### src/rtl/dist_pkg.sv
// dist_pkg: shared FSM state type, BRAM flag bit positions and address-width helper
package dist_pkg;
  typedef enum logic [2:0] {IDLE, LDQ, LDR, PIPE, ACC, SQRT, OUT, FIN} state_e;
  localparam int FLAG_CS  = 3;
  localparam int FLAG_WE  = 2;
  localparam int FLAG_OE  = 1;
  localparam int FLAG_SEL = 0;
  function automatic int addr_w(input int numvec, input int vecwidth);
    return $clog2((numvec + 1) * vecwidth);
  endfunction
endpackage

### src/rtl/dist_vec_buf.sv
// dist_vec_buf: VECWIDTH x VARWIDTH register file with indexed write, flat read bus, async clear
module dist_vec_buf #(
  parameter int VARWIDTH = 32,
  parameter int VECWIDTH = 10,
  parameter int EW       = 4
) (
  input  logic                         clk,
  input  logic                         rst_n,
  input  logic                         we_i,
  input  logic [EW-1:0]                idx_i,
  input  logic [VARWIDTH-1:0]          wdata_i,
  output logic [VARWIDTH*VECWIDTH-1:0] vec_o
);
  logic [VARWIDTH*VECWIDTH-1:0] vec_q;
  always_ff @(posedge clk or negedge rst_n)
    if (!rst_n) vec_q <= '0;
    else if (we_i) vec_q[idx_i*VARWIDTH +: VARWIDTH] <= wdata_i;
  assign vec_o = vec_q;
endmodule

### src/rtl/dist_seq_ctrl.sv
// dist_seq_ctrl: sequencer loading query/reference vectors and stepping the distance datapath.
// Define DIST_ARGMIN_EN to add running minimum-distance tracking (MIN_Dist / MIN_Idx).
module dist_seq_ctrl
  import dist_pkg::*;
#(
  parameter int VARWIDTH = 32,
  parameter int VECWIDTH = 10,
  parameter int NUMVEC   = 16,
  parameter int AW       = addr_w(NUMVEC, VECWIDTH),
  localparam int IW      = (NUMVEC > 1) ? $clog2(NUMVEC) : 1
) (
  input  logic                         clk,
  input  logic                         RST_N,
  input  logic                         STARTCALC,
  input  logic [VARWIDTH-1:0]          RD_Data,
  output logic [AW-1:0]                ADDR_Bram,
  output logic [3:0]                   FLAG_Bram,
  output logic [VARWIDTH*VECWIDTH-1:0] invec0,
  output logic [VARWIDTH*VECWIDTH-1:0] invec1,
  output logic                         EN_Pipe,
  output logic                         EN_Acc,
  output logic                         EN_Sqrt,
  output logic                         RST_Acc,
  output logic                         RST_Sqrt,
  output logic                         PRE_Acc,
  input  logic                         RDY_Pipe,
  input  logic                         RDY_Acc,
  input  logic                         RDY_Sqrt,
  input  logic [VARWIDTH-1:0]          SQRT_Val,
  output logic [VARWIDTH-1:0]          DIST_Out,
  output logic [IW-1:0]                DIST_Idx,
  output logic                         DIST_Valid,
  input  logic                         DIST_Ready,
  output logic                         BUSY,
`ifdef DIST_ARGMIN_EN
  output logic [VARWIDTH-1:0]          MIN_Dist,
  output logic [IW-1:0]                MIN_Idx,
`endif
  output logic                         DONE
);
  localparam int EW = (VECWIDTH > 1) ? $clog2(VECWIDTH) : 1;
  localparam int CW = $clog2(VECWIDTH + 1);
  state_e state_q, state_d;
  logic [CW-1:0] cnt_q, cnt_d;
  logic [AW-1:0] addr_q;
  logic [IW-1:0] k_q, idx_q;
  logic [VARWIDTH-1:0] dist_q;
  logic en_pipe_q, en_pipe_d, en_acc_q, en_acc_d, en_sqrt_q, en_sqrt_d;
  logic rst_stg_q, rst_stg_d, pre_acc_q, pre_acc_d;
  logic valid_q, valid_d, busy_q, busy_d, done_q, done_d;
  logic start, load, issue, cap, ld_end, last_k, sqrt_hit, accept;
  logic [EW-1:0] wr_idx;
  assign start    = (state_q == IDLE) && STARTCALC;
  assign load     = (state_q == LDQ) || (state_q == LDR);
  assign ld_end   = cnt_q == CW'(VECWIDTH);
  assign issue    = load && !ld_end;
  // read data lags its address by one cycle, so the capture slot trails the issue slot
  assign cap      = load && (cnt_q != '0);
  assign wr_idx   = EW'(cnt_q - 1'b1);
  assign last_k   = k_q == IW'(NUMVEC - 1);
  assign sqrt_hit = (state_q == SQRT) && RDY_Sqrt;
  assign accept   = (state_q == OUT) && DIST_Ready;
  assign cnt_d    = issue ? cnt_q + 1'b1 : (load && !ld_end ? cnt_q : '0);
  always_ff @(posedge clk or negedge RST_N)
    if (!RST_N) state_q <= IDLE;
    else state_q <= state_d;
  always_comb begin
    state_d = state_q;
    case (state_q)
      IDLE:    if (STARTCALC) state_d = LDQ;
      LDQ:     if (ld_end) state_d = LDR;
      LDR:     if (ld_end) state_d = PIPE;
      PIPE:    if (RDY_Pipe) state_d = ACC;
      ACC:     if (RDY_Acc) state_d = SQRT;
      SQRT:    if (RDY_Sqrt) state_d = OUT;
      OUT:     if (DIST_Ready) state_d = last_k ? FIN : LDR;
      default: state_d = IDLE;
    endcase
  end
  always_comb begin
    en_pipe_d = state_d == PIPE;
    en_acc_d  = state_d == ACC;
    en_sqrt_d = state_d == SQRT;
    rst_stg_d = (state_d == PIPE) && (state_q != PIPE);
    pre_acc_d = (state_d == ACC) && (state_q != ACC);
    valid_d   = state_d == OUT;
    busy_d    = state_d != IDLE;
    done_d    = state_d == FIN;
  end
  always_ff @(posedge clk or negedge RST_N)
    if (!RST_N) begin
      cnt_q     <= '0;
      addr_q    <= '0;
      k_q       <= '0;
      idx_q     <= '0;
      dist_q    <= '0;
      en_pipe_q <= 1'b0;
      en_acc_q  <= 1'b0;
      en_sqrt_q <= 1'b0;
      rst_stg_q <= 1'b0;
      pre_acc_q <= 1'b0;
      valid_q   <= 1'b0;
      busy_q    <= 1'b0;
      done_q    <= 1'b0;
    end else begin
      cnt_q     <= cnt_d;
      en_pipe_q <= en_pipe_d;
      en_acc_q  <= en_acc_d;
      en_sqrt_q <= en_sqrt_d;
      rst_stg_q <= rst_stg_d;
      pre_acc_q <= pre_acc_d;
      valid_q   <= valid_d;
      busy_q    <= busy_d;
      done_q    <= done_d;
      // query and references are contiguous in BRAM, so one running address covers them all
      if (start) addr_q <= '0;
      else if (issue) addr_q <= addr_q + 1'b1;
      if (start) k_q <= '0;
      else if (accept && !last_k) k_q <= k_q + 1'b1;
      if (sqrt_hit) begin
        dist_q <= SQRT_Val;
        idx_q  <= k_q;
      end
    end
  always_comb begin
    FLAG_Bram           = '0;
    FLAG_Bram[FLAG_CS]  = issue;
    FLAG_Bram[FLAG_WE]  = 1'b0;
    FLAG_Bram[FLAG_OE]  = issue;
    FLAG_Bram[FLAG_SEL] = state_q == LDQ;
  end
  assign ADDR_Bram  = issue ? addr_q : '0;
  assign EN_Pipe    = en_pipe_q;
  assign EN_Acc     = en_acc_q;
  assign EN_Sqrt    = en_sqrt_q;
  assign RST_Acc    = rst_stg_q;
  assign RST_Sqrt   = rst_stg_q;
  assign PRE_Acc    = pre_acc_q;
  assign DIST_Out   = dist_q;
  assign DIST_Idx   = idx_q;
  assign DIST_Valid = valid_q;
  assign BUSY       = busy_q;
  assign DONE       = done_q;
  dist_vec_buf #(.VARWIDTH(VARWIDTH), .VECWIDTH(VECWIDTH), .EW(EW)) u_qbuf (
    .clk(clk), .rst_n(RST_N), .we_i(cap && (state_q == LDQ)), .idx_i(wr_idx),
    .wdata_i(RD_Data), .vec_o(invec0)
  );
  dist_vec_buf #(.VARWIDTH(VARWIDTH), .VECWIDTH(VECWIDTH), .EW(EW)) u_rbuf (
    .clk(clk), .rst_n(RST_N), .we_i(cap && (state_q == LDR)), .idx_i(wr_idx),
    .wdata_i(RD_Data), .vec_o(invec1)
  );
`ifdef DIST_ARGMIN_EN
  logic [VARWIDTH-1:0] min_q;
  logic [IW-1:0] min_idx_q;
  always_ff @(posedge clk or negedge RST_N)
    if (!RST_N) begin
      min_q     <= '0;
      min_idx_q <= '0;
    end else if (start) begin
      min_q     <= '1;
      min_idx_q <= '0;
    end else if (sqrt_hit && (SQRT_Val < min_q)) begin
      min_q     <= SQRT_Val;
      min_idx_q <= k_q;
    end
  assign MIN_Dist = min_q;
  assign MIN_Idx  = min_idx_q;
`endif
endmodule

### config.mk
export PLATFORM = ihp-sg13g2
export DESIGN_NAME = dist_seq_ctrl
export DESIGN_NICKNAME = d
export VERILOG_FILES = /design/src/rtl/dist_pkg.sv /design/src/rtl/dist_vec_buf.sv /design/src/rtl/dist_seq_ctrl.sv
export SDC_FILE = /design/constraint.sdc
export NUM_CORES = 1
export LEC_CHECK = 0
export BUFFER_PORTS_ARGS = -buffer_cell sg13g2_buf_2
export CAP_MARGIN = 30
export CORE_MARGIN = 25
export CORE_UTILIZATION = 30
export CTS_CLUSTER_DIAMETER = 120
export DETAILED_ROUTE_END_ITERATION = 8
export PLACE_DENSITY = 0.55
export SETUP_SLACK_MARGIN = 0.1
export SYNTH_ARGS = -nofsm -noshare
export SYNTH_HDL_FRONTEND = slang
export SYNTH_SLANG_ARGS = --single-unit
### constraint.sdc
create_clock -name clk -period 1.7 [get_ports clk]
set_input_delay 0.34 -clock clk [delete_from_list [all_inputs] [get_ports clk]]
set_output_delay 0.34 -clock clk [all_outputs]
set_load 0.01 [all_outputs]
== After elaboration in Yosys (flattened, before gate mapping) ==
Index checks and enable logic that the tools add are counted.
Storage, ports and cells
  flip-flop bits (word level): 703
  bits in latches: 0
  bits in writable memories: 0
  bits in read-only memories: 0
  input port bits: 71
  output and inout port bits: 697
  logic and storage cells: 73
  memories kept: 0
Cells by class
  $add $sub $neg: 5
  $mul: 0
  div/mod/pow operators: 0
  magnitude comparators: 0
  equal/unequal tests: 15
  shift operators: 2
  mux-type cells: 17
  bitwise gates (word level): 0
  reductions and logical operators: 18
Operators with widths (number)
  $bwmux W320: 2
  $shift A32 B34 Y320 const A: 1
  $shiftx A32 B34 Y320: 1
  $neg A9 Y34: 1
  $mux W3: 8
  $mux W8: 3
  $eq A3 B3 Y1 const B: 7
  $pmux W3 S7: 1
  $mux W4: 3
  $logic_and A1 B1 Y1: 10
  $eq A3 B2 Y1 const B: 3
  $add A4 B1 Y4 const B: 2
  $add A8 B1 Y8 const B: 1
  $eq A4 B4 Y1 const B: 2
  $reduce_bool A2 Y1: 2
  $reduce_bool A4 Y1: 1
  $sub A4 B1 Y4 const B: 1
  $eq A3 B1 Y1 const B: 1
  $logic_not A3 Y1: 1
  $ne A3 B2 Y1 const B: 1
  $ne A3 B3 Y1 const B: 1
  $reduce_bool A3 Y1: 1
  $logic_not A1 Y1: 2
  $logic_or A1 B1 Y1: 1

== Depth between registers and ports, before layout ==
Gate-level depths: netlist of the first run.
  depth in word-level cells: 6
  depth in mapped cells: 9
  mapped depth without buffers: 5

== Cells and area by module ==
From an unflattened synthesis of the first run, not the netlist that was laid out.
Unflattened totals
  cells, all modules: 1706
  area total of the unflattened synthesis: 51068.1 sq um
By module, submodules not included
  dist_vec_buf at u_rbuf: instances 1, cells an instance 744, area each 23311.4 sq um, sequential area each 15676.4 sq um
  dist_vec_buf at u_qbuf: instances 1, cells an instance 727, area each 22663.7 sq um, sequential area each 15676.4 sq um
  dist_seq_ctrl: instances 1, cells an instance 235, area each 5093.0 sq um, sequential area each 3086.3 sq um

== Worst setup path before layout of the first run ==
No wires, ideal clock.
  path type: flip-flop to output port
  start point: register state_q[0]
  end point: output ADDR_Bram[3]
  data arrival time: 0.959 ns
  required time: 1.360 ns
  path slack: 0.401 ns
  stages on the path, launching flop included: 10
  path buffers: 4
  cell sequence: dfrbpq_1 > buf_16 > nor2b_2 > buf_8 > mux2_2 > buf_8 > nand2_1 > buf_4 > inv_1 > and2_1
On the way
  word-level cells in the longest chain between the ends: 4
  elaborated cells between the ends (all ways): 5
  classes of those cells: eq/ne (2); mux (1); reduce/logical (2)
Ends and longest elaborated chain
  start, declared: line dist_seq_ctrl.sv:43  | state_e state_q, state_d;
  start signal, assigned: line dist_seq_ctrl.sv:66  | else state_q <= state_d;
  $eq A3 B1 Y1 or $eq A3 B2 Y1 (tied branches): line dist_seq_ctrl.sv:54  | assign load = (state_q == LDQ) || (state_q == LDR);
  $logic_or A1 B1 Y1 (*): line dist_seq_ctrl.sv:54
  $logic_and A1 B1 Y1 (*): line dist_seq_ctrl.sv:56  | assign issue = load && !ld_end;
  net issue: line dist_seq_ctrl.sv:51  | logic start, load, issue, cap, ld_end, last_k, sqrt_hit, accept;
  $mux W8 (*): line dist_seq_ctrl.sv:132  | assign ADDR_Bram = issue ? addr_q : '0;
  end, declared: line dist_seq_ctrl.sv:16  | output logic [AW-1:0] ADDR_Bram,
Mark *: on every way through the listed nets, which the timed path passes. The rest lies on a longest branch.

== Worst setup path in the final report of the first run ==
  start point: register cnt_q[2]
  end point: register u_qbuf.vec_q[148], in the netlist u_qbuf.vec_o[148]
On the way
  word-level cells in the longest chain between the ends: 4
  elaborated cells between the ends (all ways): 8
  classes of those cells: add/sub (2); shift (2); mux (1); reduce/logical (3)
Ends and longest elaborated chain
  start, declared: line dist_seq_ctrl.sv:44  | logic [CW-1:0] cnt_q, cnt_d;
  start signal, assigned: line dist_seq_ctrl.sv:106  | cnt_q <= cnt_d;
  $sub A4 B1 Y4: line dist_seq_ctrl.sv:59  | assign wr_idx = EW'(cnt_q - 1'b1);
  $neg A9 Y34: line dist_vec_buf.sv:17  | else if (we_i) vec_q[idx_i*VARWIDTH +: VARWIDTH] <= wdata_i;
  $shiftx A32 B34 Y320 or $shift A32 B34 Y320 (tied branches): line dist_vec_buf.sv:17
  $bwmux W320: line dist_vec_buf.sv:17
  end signal, assigned by index: line dist_vec_buf.sv:17
  end, declared: line dist_vec_buf.sv:14  | logic [VARWIDTH*VECWIDTH-1:0] vec_q;
Several ways; a longest one is shown, not always the timed one.
A chain may end at the register's enable or synchronous reset.

==> results.sh, run 1 <==
export IMPL_status="complete, but fails checks"
export IMPL_violations="max-fanout violations"
export IMPL_antenna_found_initial=1
export IMPL_dr_first_iter_drc_count=902
export IMPL_chipWidth_um=463.7
export IMPL_tritoncts="done"
export IMPL_nets=2998
export IMPL_antennaDiodeCount=0
export IMPL_detail_route_antenna_nets=0
export IMPL_min_delay_worst_endpoint="DIST_Out[19]"
export IMPL_crit_arrival_ns=1.78
export IMPL_hold_class="input port to register"
export IMPL_synth_comb_area_leader="multiplexers"
export IMPL_synth_xor_area_share_pct=0.1131
export IMPL_period_share_pct=90.69
export IMPL_drcViolationCount=0
export IMPL_std_cell_rows=109
export IMPL_n_tap_cell=0
export IMPL_wl_metal3_um=70760
export IMPL_ir_drop_mv=13.47
export IMPL_relSlewSlack_pct=85.56
export IMPL_drtPass1Iterations=4
export IMPL_comb_power_share_pct=14.1
export IMPL_synth_seq_cells=703
export IMPL_tns_ns=0
export IMPL_pwr_share_seq_pct=55.8
export IMPL_rsz0062_at_grt="yes"
export IMPL_drv_fanout=1
export IMPL_syn_area_mm2=0.05134
export IMPL_r2r_slack_ns=0.16
export IMPL_synth_simple_area_share_pct=3.873
export IMPL_cp_required_ns=1.93
export IMPL_period_minus_slack_ns=1.542
export IMPL_synth_area_leaders="dfrbpq_1 67%, mux2_1 20%, buf_8 2.6%, nand2_1 2.0%, o21ai_1 1.9%"
export IMPL_grt_max_degree=17
export IMPL_p_switching_mw=9.854
export IMPL_port_buffers=766
export IMPL_critPathLaunchType="register"
export IMPL_slowest_delay_ns=0.24
export IMPL_worstPathCellList="nor2b_2, nand3_1, nor2_2, buf_8, buf_1, mux2_1"
export IMPL_grt_pass1_vias=19960
export IMPL_p_leak_nw=7157
export IMPL_post_route_util_pct=37.64
export IMPL_worstHoldStart="SQRT_Val[19]"
export IMPL_drv_slew=0
export IMPL_grt_pass1_wl_um=206000
export IMPL_die_h_um=463.7
export IMPL_cp_end_kind="register"
export IMPL_rr_worst_depth=6
export IMPL_routedWlPerCell_um=52.31
export IMPL_crit_fanout=7
export IMPL_yosysSeqAreaShare_pct=67.08
export IMPL_vias_per_cell=6.284
export IMPL_core_area_mm2=0.1701
export IMPL_setup_viol=0
export IMPL_yosys_top_cells_count="703 x dfrbpq_1, 554 x mux2_1, 139 x nand2_1"
export IMPL_wl_metal2_um=81130
export IMPL_start_util_pct=30.19
export IMPL_muxShareOfSynthArea_pct=20.70
export IMPL_p_int_mw=39.18
export IMPL_hold_depth=2
export IMPL_worst_pin_slew_ns=0.3620
export IMPL_synth_top_area_cell="dfrbpq_1"
export IMPL_gp_congestion=0.6176
export IMPL_drv_cap=0
export IMPL_vias=18440
export IMPL_ys_warn_count=1
export IMPL_timing_rr_start="cnt_q[2]"
export IMPL_synth_most_common_cell="dfrbpq_1"
export IMPL_gr_total_overflow=0
export IMPL_syn_num_nets=1926
export IMPL_final_hold_viol_count=0
export IMPL_syn2layout_area_growth_pct=24.70
export IMPL_fillers=10180
export IMPL_clk_latency_ns=0.37
export IMPL_switching_share_pct=20.09
export IMPL_grtUsageTotal_pct=8.961
export IMPL_dp_hpwl_um=125000
export IMPL_synth_cell_types=38
export IMPL_synth_cells=1855
export IMPL_drt_total_wl_um=153500
export IMPL_synth_avg_cell_area_um2=27.68
export IMPL_yosysTopAreaCellShare_pct=67.08
export IMPL_clk_pin_slew_ns=0.03
export IMPL_cts_buffers=106
export IMPL_power_frac_clock_pct=30.1
export IMPL_stdcell_count=2935
export IMPL_fmax_ghz=0.6486
export IMPL_clockRootBuffer="buf_16"
export IMPL_synth_main_ff_cell="dfrbpq_1"
export IMPL_fin_skew_ns=0.04151
export IMPL_io_pins=768
export IMPL_place_inst=2808
export IMPL_dieArea_mm2=0.2150
export IMPL_metal4_length_um=1632
export IMPL_synth_compound_area_share_pct=2.057
export IMPL_drive_gt1_share_pct=36.46
export IMPL_reg2reg_to="u_qbuf.vec_o[148]"
export IMPL_power_density_mw_per_mm2=765.9
export IMPL_clock_path_buffers=3
export IMPL_path_class="register to register"
export IMPL_crit_path_top_delay_cell="dfrbpq_1"
export IMPL_htreeDepth=4
export IMPL_cts_sinks=703
## area by class of cell
class,instances,area (µm²),share of cell area [%]
Clock inverter,1,5.443,0.008501
Multi-Input combinational cell,935,13750,21.47
Inverter,18,114.3,0.1785
Timing Repair Buffer,1162,10510,16.41
Clock buffer,115,5195,8.113
Tie cell,1,7.258,0.01134
Sequential cell,703,34450,53.80
## worst max-delay path: cells and delay by family, from the launching register on
kind | cells | cell delay [ns]
DFF | 1 | 0.24
and+or+nand+nor | 3 | 0.63
buffers and inverters | 2 | 0.34
muxes | 1 | 0.21
## repair_timing
item / in CTS / in global routing
hold buffers: 0 / 0
setup buffers: 7 / 4
endpoints found under the hold margin: 0 / 0
endpoints found under the setup margin: 17 / 23
pin swaps: 2 / 2
resized for setup: 12 / 7
## registers in the layout, summed over array words and instances (netlist names), 3 cells and up
register      cells
DIST_Idx          4
DIST_Out         32
addr_q            8
cnt_q             4
k_q               4
state_q           3
u_qbuf.vec_o    320
u_rbuf.vec_o    320
## kinds of logic after synthesis
| kind of cell | after synthesis |
|---|---|
| XOR/XNOR | 4 |
| multiplexers | 583 |
| other | 1 |
| AND/OR/NAND/NOR | 233 |
| AO/OA/AOI/OAI | 115 |
| buffers and inverters | 216 |
| flip-flops | 703 |
## metal layers
metal / global-route usage [%] / share of wire (%) / vias up
Metal5: 0 / 0 / -
Metal4: 0.04049 / 1.1 / 0
Metal3: 14.99 / 46 / 240
Metal1: - / - / 9104
Metal2: 21.39 / 53 / 9099
## per-stage QoR
step	instance area (µm²)	power, mW	setup slack (ns)	hold slack, ns
6_report	64030	49.04	0.1583	0.1950
5_1_grt	64030	50.54	0.06379	0.009644
4_1_cts	63960	49.22	0.1002	0.1042
3_5_place_dp	58660	34.41	0.02973	0.2761
3_3_place_gp	58640	34.30	0.07816	0.2736
2_1_floorplan	51340	30.44	0.4008	0.2873
## placed cells by master, fill, tap and decap left out, drive strengths merged, types with 3 or more instances in the layout
cell type     n
a21oi         5
and3          5
xnor2         3
nor3          6
nor2         25
inv          19
buf        1277
nand2       141
dfrbpq      703
nor2b         8
nor4          4
nand2b        5
and2          8
o21ai       107
nand4        12
and4          5
mux2        583
nand3        10
## power by group through the flow
stage	Combinational [mW]	Clock [mW]	Sequential [mW]
global route	7.46	15.5	27.6
finish	6.92	14.8	27.4
CTS	6.98	14.9	27.4
global placement	6.86	0	27.4
detailed placement	6.92	0	27.5
floorplan	2.90	0	27.5
## worst max-delay path by stage
stage               startpoint                end  slack, ns  depth (start not counted)
floorplan           state_q[0]       ADDR_Bram[3]       0.40                          9
global placement      cnt_q[2]  u_qbuf.vec_o[101]       0.08                          6
detailed placement    cnt_q[2]   u_qbuf.vec_o[98]       0.03                          6
CTS                   cnt_q[1]       ADDR_Bram[0]       0.10                          6
global route        state_q[0]       ADDR_Bram[7]       0.06                          6
finish                cnt_q[2]  u_qbuf.vec_o[148]       0.16                          6
Power figures use the tool's default switching activity.
==> run 2: changes to the inputs <==
--- a/config.mk
+++ b/config.mk
@@ -5,6 +5,7 @@
 export SDC_FILE = /design/constraint.sdc
 export NUM_CORES = 1
 export LEC_CHECK = 0
+export ABC_AREA = 1
 export BUFFER_PORTS_ARGS = -buffer_cell sg13g2_buf_2
 export CAP_MARGIN = 30
 export CORE_MARGIN = 25
==> run 2 against run 1 <==
Net effect: the run still ends with max-fanout violations unresolved; power grew 2.9%; global-route usage rose by 0.33 points; final cell count rose by 25%; maximum frequency rose by 3.1%; wire length up 4.7%.
==> results.sh, run 2 <==
export IMPL_cts_sinks=703
export IMPL_hold_class="input port to register"
export IMPL_rsz0062_at_grt="yes"
export IMPL_vias_per_cell=6.148
export IMPL_violations="max-fanout violations"
export IMPL_cp_end_kind="output port"
export IMPL_pwr_share_seq_pct=53.4
export IMPL_reg2reg_to="u_rbuf.vec_o[316]"
export IMPL_path_class="register to output port"
export IMPL_clockRootBuffer="buf_16"
export IMPL_period_minus_slack_ns=1.495
export IMPL_critPathLaunchType="register"
export IMPL_p_int_mw=38.75
export IMPL_power_frac_clock_pct=29.2
export IMPL_synth_area_leaders="dfrbpq_1 66%, nor2_1 5.1%, a21oi_1 5.0%, o21ai_1 4.2%, nand2_1 3.9%"
export IMPL_dr_first_iter_drc_count=1417
export IMPL_gr_total_overflow=0
export IMPL_final_common_cell="buf_2"
export IMPL_drv_fanout=1
export IMPL_synth_avg_cell_area_um2=21.11
export IMPL_synth_seq_cells=703
export IMPL_rr_worst_depth=11
export IMPL_grt_max_degree=17
export IMPL_port_buffers=766
export IMPL_worst_pin_slew_ns=0.4404
export IMPL_crit_arrival_ns=1.16
export IMPL_grt_pass1_vias=23250
export IMPL_antenna_found_initial=0
export IMPL_gr_usage_metal3_pct=15.37
export IMPL_whs_ns=0.1783
export IMPL_use_metal2_pct=22.25
export IMPL_grt_busiest_layer="Metal2"
export IMPL_core_area_mm2=0.1709
export IMPL_fin_skew_ns=0.01306
export IMPL_cp_required_ns=1.36
export IMPL_synth_top_area_cell="dfrbpq_1"
export IMPL_timing_rr_start="state_q[0]"
export IMPL_drv_slew=0
export IMPL_syn_num_nets=2525
export IMPL_endpoint="ADDR_Bram[0]"
export IMPL_clock_path_buffers=3
export IMPL_detail_route_antenna_nets=0
export IMPL_syn2layout_area_growth_pct=26.41
export IMPL_yosysTopAreaCellShare_pct=66.48
export IMPL_grt_pass1_wl_um=216000
export IMPL_worstPathCellList="inv_4, nand3_1, buf_4, a21oi_2, inv_4, buf_8, nor2_2, buf_8"
export IMPL_die_h_um=465.6
export IMPL_nets=3720
export IMPL_synth_cell_types=28
export IMPL_chipWidth_um=465.6
export IMPL_crit_fanout=6
export IMPL_drv_cap=0
export IMPL_dieArea_mm2=0.2167
export IMPL_tns_ns=0
export IMPL_grtUsageTotal_pct=9.291
export IMPL_r2r_slack_ns=0.20
export IMPL_setup_worst_path_start="state_q[1]"
export IMPL_power_density_mw_per_mm2=770.3
export IMPL_crit_path_top_delay_cell="dfrbpq_2"
export IMPL_vias=22490
export IMPL_synth_main_ff_cell="dfrbpq_1"
export IMPL_synth_most_common_cell="dfrbpq_1"
export IMPL_setup_viol=0
export IMPL_status="complete, but fails checks"
export IMPL_p_leak_nw=7072
export IMPL_drt_total_wl_um=160800
export IMPL_relSlewSlack_pct=82.43
export IMPL_tritoncts="done"
export IMPL_final_cell_mix="860 x buf_2, 696 x dfrbpq_1, 360 x nor2_1, 360 x buf_1, 287 x a21oi_1"
export IMPL_clk_pin_slew_ns=0.02
export IMPL_dp_hpwl_um=131200
export IMPL_fmax_ghz=0.6689
export IMPL_drtPass1Iterations=5
export IMPL_syn_area_mm2=0.05180
export IMPL_clk_latency_ns=0.36
export IMPL_yosysSeqAreaShare_pct=66.48
export IMPL_period_share_pct=87.95
export IMPL_slowest_delay_ns=0.21
export IMPL_n_tap_cell=0
export IMPL_p_switching_mw=11.69
export IMPL_comb_power_share_pct=17.4
export IMPL_start_util_pct=30.32
export IMPL_routedWlPerCell_um=43.95
export IMPL_metal4_usage_pct=0.1881
export IMPL_std_cell_rows=109
export IMPL_drive_gt1_share_pct=30.84
export IMPL_final_hold_viol_count=0
export IMPL_cts_buffers=106
export IMPL_gp_congestion=0.5910
export IMPL_drcViolationCount=0
export IMPL_switching_share_pct=23.17
export IMPL_htreeDepth=4
export IMPL_fillers=10470
export IMPL_io_pins=768
export IMPL_ir_drop_mv=16.68
export IMPL_synth_cells=2454
export IMPL_ys_warn_count=1
export IMPL_yosys_top_cells_count="703 x dfrbpq_1, 363 x nor2_1, 287 x a21oi_1"
## run 2: cell types whose count changed in the layout (fill, tap and decap cells not counted), moves of 16 or more
cell,delta
nor3_1,+57
mux2_1,-448
nand3_1,+35
nand2_1,+138
buf_2,+16
inv_1,+44
a21oi_1,+282
a21oi_2,+25
buf_1,+92
a21o_1,+24
buf_8,+22
mux2_2,-29
nor2_1,+341
o21ai_1,+135
## run 2: area by class of cell
| cell class | count | area (µm²) | share of cell area (%) |
|---|---|---|---|
| sequential | 703 | 34450 | 52.61 |
| timing repair buffer | 1293 | 11900 | 18.16 |
| antenna | 1 | 5.443 | 0.008312 |
| inverter | 72 | 495.3 | 0.7564 |
| tie | 1 | 7.258 | 0.01108 |
| clock buffer | 113 | 5126 | 7.827 |
| clock inverter | 3 | 27.22 | 0.04156 |
| multi-input combinational | 1472 | 13480 | 20.58 |
## run 2: layer usage
layer / vias to the layer above / wire [µm]
Metal1: 11110 / -
Metal2: 11030 / 83580
Metal3: 351 / 73610
Metal4: 0 / 3570
Metal5: - / 0
## run 2: how the worst min path moves through the flow
| stage | start | end | slack, ns | depth (start not counted) |
|---|---|---|---|---|
| floorplan | k_q[0] | k_q[0] | 0.27 | 2 |
| global placement | u_qbuf.vec_o[207] | u_qbuf.vec_o[207] | 0.28 | 2 |
| detailed placement | u_qbuf.vec_o[44] | u_qbuf.vec_o[44] | 0.28 | 2 |
| CTS | SQRT_Val[21] | DIST_Out[21] | 0.08 | 2 |
| global route | SQRT_Val[25] | DIST_Out[25] | 0.05 | 2 |
| finish | SQRT_Val[24] | DIST_Out[24] | 0.18 | 2 |
## run 2: critical path: cells and delay by family, from the launching register on
kind,cells,cell delay [ns]
compound gates,1,0.09
buf+inv,5,0.35
flops,1,0.21
simple gates,2,0.15
## run 2: metrics by stage
stage / power (mW) / setup WS, ns / area, µm² / utilization [%] / cells
2_1_floorplan: 30.63 / 0.5079 / 51800 / - / 2454
3_3_place_gp: 35.47 / 0.1540 / 59910 / 35.06 / 3512
3_5_place_dp: 35.56 / 0.1075 / 59940 / 35.08 / 3516
4_1_cts: 50.44 / 0.08283 / 65250 / 38.19 / 3642
5_1_grt: 52.19 / 0.03109 / 65480 / 38.32 / 3657
6_report: 50.44 / 0.2049 / 65490 / 38.33 / 3658
## run 2: what timing repair did
| item | CTS | global route |
|---|---|---|
| resized for setup | 23 | 13 |
| setup buffers | 10 | 15 |
| endpoints found under the setup margin | 31 | 43 |
| hold buffers | 0 | 0 |
| pin swaps | 4 | 6 |
## run 2: logic make-up after synthesis
group / count (synthesis) / synth area share (%)
xor gates and xnor gates: 2 / 0.05604
other: 1 / 0.01401
muxes: 106 / 3.713
buffers and inverters: 278 / 7.530
and+or+nand+nor: 786 / 11.66
AOI/OAI and AO/OA: 578 / 10.55
DFF: 703 / 66.48
## run 2: power groups by stage
stage	clock [mW]	sequential (mW)	combinational, mW
floorplan	0	27.2	3.46
global placement	0	27.1	8.41
detailed placement	0	27.0	8.54
CTS	14.8	26.9	8.72
global route	15.4	27.1	9.62
finish	14.7	26.9	8.80
==> run 3: changes to the inputs <==
--- a/config.mk
+++ b/config.mk
@@ -9,10 +9,10 @@
 export BUFFER_PORTS_ARGS = -buffer_cell sg13g2_buf_2
 export CAP_MARGIN = 30
 export CORE_MARGIN = 25
-export CORE_UTILIZATION = 30
+export CORE_UTILIZATION = 56
 export CTS_CLUSTER_DIAMETER = 120
 export DETAILED_ROUTE_END_ITERATION = 8
-export PLACE_DENSITY = 0.55
+export PLACE_DENSITY = 0.9
 export SETUP_SLACK_MARGIN = 0.1
 export SYNTH_ARGS = -nofsm -noshare
 export SYNTH_HDL_FRONTEND = slang
==> constraint.sdc (replaced) <==
create_clock -name clk -period 1.8 [get_ports clk]
set_input_delay 0.36 -clock clk [delete_from_list [all_inputs] [get_ports clk]]
set_output_delay 0.36 -clock clk [all_outputs]
set_load 0.01 [all_outputs]
==> run 3 against run 2 <==
Net effect: the run still ends with max-fanout violations unresolved; hold slack improved by 0.028 ns; power fell by 4.2%; sequential power fell by 4%.
==> results.sh, run 3 (synthesis gave the netlist of run 2 again) <==
export IMPL_path_class="register to register"
export IMPL_power_density_mw_per_mm2=743.4
export IMPL_period_share_pct=90.80
export IMPL_rsz0062_at_grt="no"
export IMPL_drv_fanout=1
export IMPL_status="complete, but fails checks"
export IMPL_htreeDepth=4
export IMPL_clk_pin_slew_ns=0.02
export IMPL_dp_hpwl_um=121800
export IMPL_period_minus_slack_ns=1.634
export IMPL_final_hold_viol_count=0
export IMPL_relSlewSlack_pct=79.69
export IMPL_antenna_found_initial=0
export IMPL_gr_total_overflow=0
export IMPL_n_tap_cell=0
export IMPL_setup_viol=0
export IMPL_final_cell_mix="848 x buf_2, 696 x dfrbpq_1, 360 x nor2_1, 348 x buf_1, 287 x a21oi_1"
export IMPL_drive_gt1_share_pct=30.33
export IMPL_start_util_pct=56.47
export IMPL_chipWidth_um=354.2
export IMPL_die_h_um=354.2
export IMPL_antennaDiodeCount=0
export IMPL_tns_ns=0
export IMPL_hold_class="input port to register"
export IMPL_critPathLaunchType="register"
export IMPL_port_buffers=766
export IMPL_worst_pin_slew_ns=0.5094
export IMPL_dr_first_iter_drc_count=3100
export IMPL_drv_slew=0
export IMPL_clockRootBuffer="buf_16"
export IMPL_crit_fanout=8
export IMPL_vias_per_cell=7.221
export IMPL_vias=26100
export IMPL_p_leak_nw=2336
export IMPL_gp_congestion=0.6266
export IMPL_core_area_mm2=0.09174
export IMPL_crit_arrival_ns=1.84
export IMPL_post_route_util_pct=70.84
export IMPL_clk_latency_ns=0.35
export IMPL_grt_pass1_vias=24790
export IMPL_cp_end_kind="register"
export IMPL_ir_drop_mv=17.69
export IMPL_drv_cap=0
export IMPL_violations="max-fanout violations"
export IMPL_cts_hold_buf=0
export IMPL_fmax_ghz=0.6119
export IMPL_cp_required_ns=2.00
export IMPL_drcViolationCount=0
export IMPL_std_cell_rows=80
export IMPL_io_pins=768
export IMPL_whs_ns=0.2066
export IMPL_grtUsageTotal_pct=17.24
export IMPL_detail_route_antenna_nets=0
export IMPL_clock_path_buffers=3
export IMPL_cts_sinks=703
export IMPL_grt_max_degree=17
export IMPL_grt_pass1_wl_um=237600
export IMPL_tritoncts="done"
export IMPL_nets=3677
export IMPL_drtPass1Iterations=5
export IMPL_drt_total_wl_um=172800
export IMPL_routedWlPerCell_um=47.80
export IMPL_dieArea_mm2=0.1254
export IMPL_syn2layout_area_growth_pct=25.44
export IMPL_cts_buffers=106
export IMPL_final_common_cell="buf_2"
export IMPL_fin_skew_ns=0.01873
==> run 3: timing repair <==
item	in CTS	in global routing
resized for setup	6	11
pin swaps	1	6
setup buffers	2	17
endpoints found under the setup margin	11	34
gates cloned	0	0
==> run 3: layer usage <==
metal / wire (µm) / vias to the layer above / GRT usage [%]
Metal3: 78210 / 2043 / 27.92
Metal5: 2178 / - / 0.4935
Metal2: 77120 / 12910 / 39.84
Metal4: 15260 / 119 / 1.945
Metal1: - / 11030 / -
==> run 3: worst max-delay path, stage by stage (launching register included) <==
cell and delay, ns:
dfrbpq_2 0.20, buf_2 0.11, buf_1 0.08, xor2_1 0.11, nor2_1 0.29, buf_8 0.17, buf_1 0.18, nand3_1 0.19
o21ai_1 0.15
==> run 3: area by class of cell <==
cell class              count  area, µm²
multi-input cells        1472      13470
clock buffers             114       5149
repair buffers           1250      11400
fillers                  3389      26750
inverters                  72      491.7
clock inverters             2      18.14
tie cells                   1      7.258
flip-flops and latches    703      34450
==> run 3: through the flow <==
| stage | std cells | worst slack [ns] | area [µm²] | power, mW |
|---|---|---|---|---|
| floorplan | 2454 | 0.5879 | 51800 | 28.93 |
| global placement | 3477 | 0.2713 | 59570 | 32.95 |
| detailed placement | 3479 | 0.1991 | 59590 | 33.42 |
| CTS | 3597 | 0.1047 | 64780 | 47.78 |
| global route | 3614 | 0.07648 | 64990 | 49.30 |
| finish | 3614 | 0.1657 | 64990 | 48.31 |
==> run 3: worst paths after layout <==
path,start,end,slack [ns],depth (start not counted)
worst max register to register,cnt_q[2],u_qbuf.vec_o[231],0.17,8
worst min register to register,u_qbuf.vec_o[239],u_qbuf.vec_o[239],0.29,2
worst min-delay path,SQRT_Val[24],DIST_Out[24],0.21,2
max in group asynchronous,RST_N,u_qbuf.vec_o[146],0.68,6
worst max-delay path,cnt_q[2],u_qbuf.vec_o[231],0.17,8
min in group asynchronous,RST_N,u_qbuf.vec_o[305],0.46,2
==> run 3: power by group <==
group          internal (mW)  switching, mW
Clock                   9.16           4.86
Combinational           3.15           5.36
Sequential              24.1           1.68
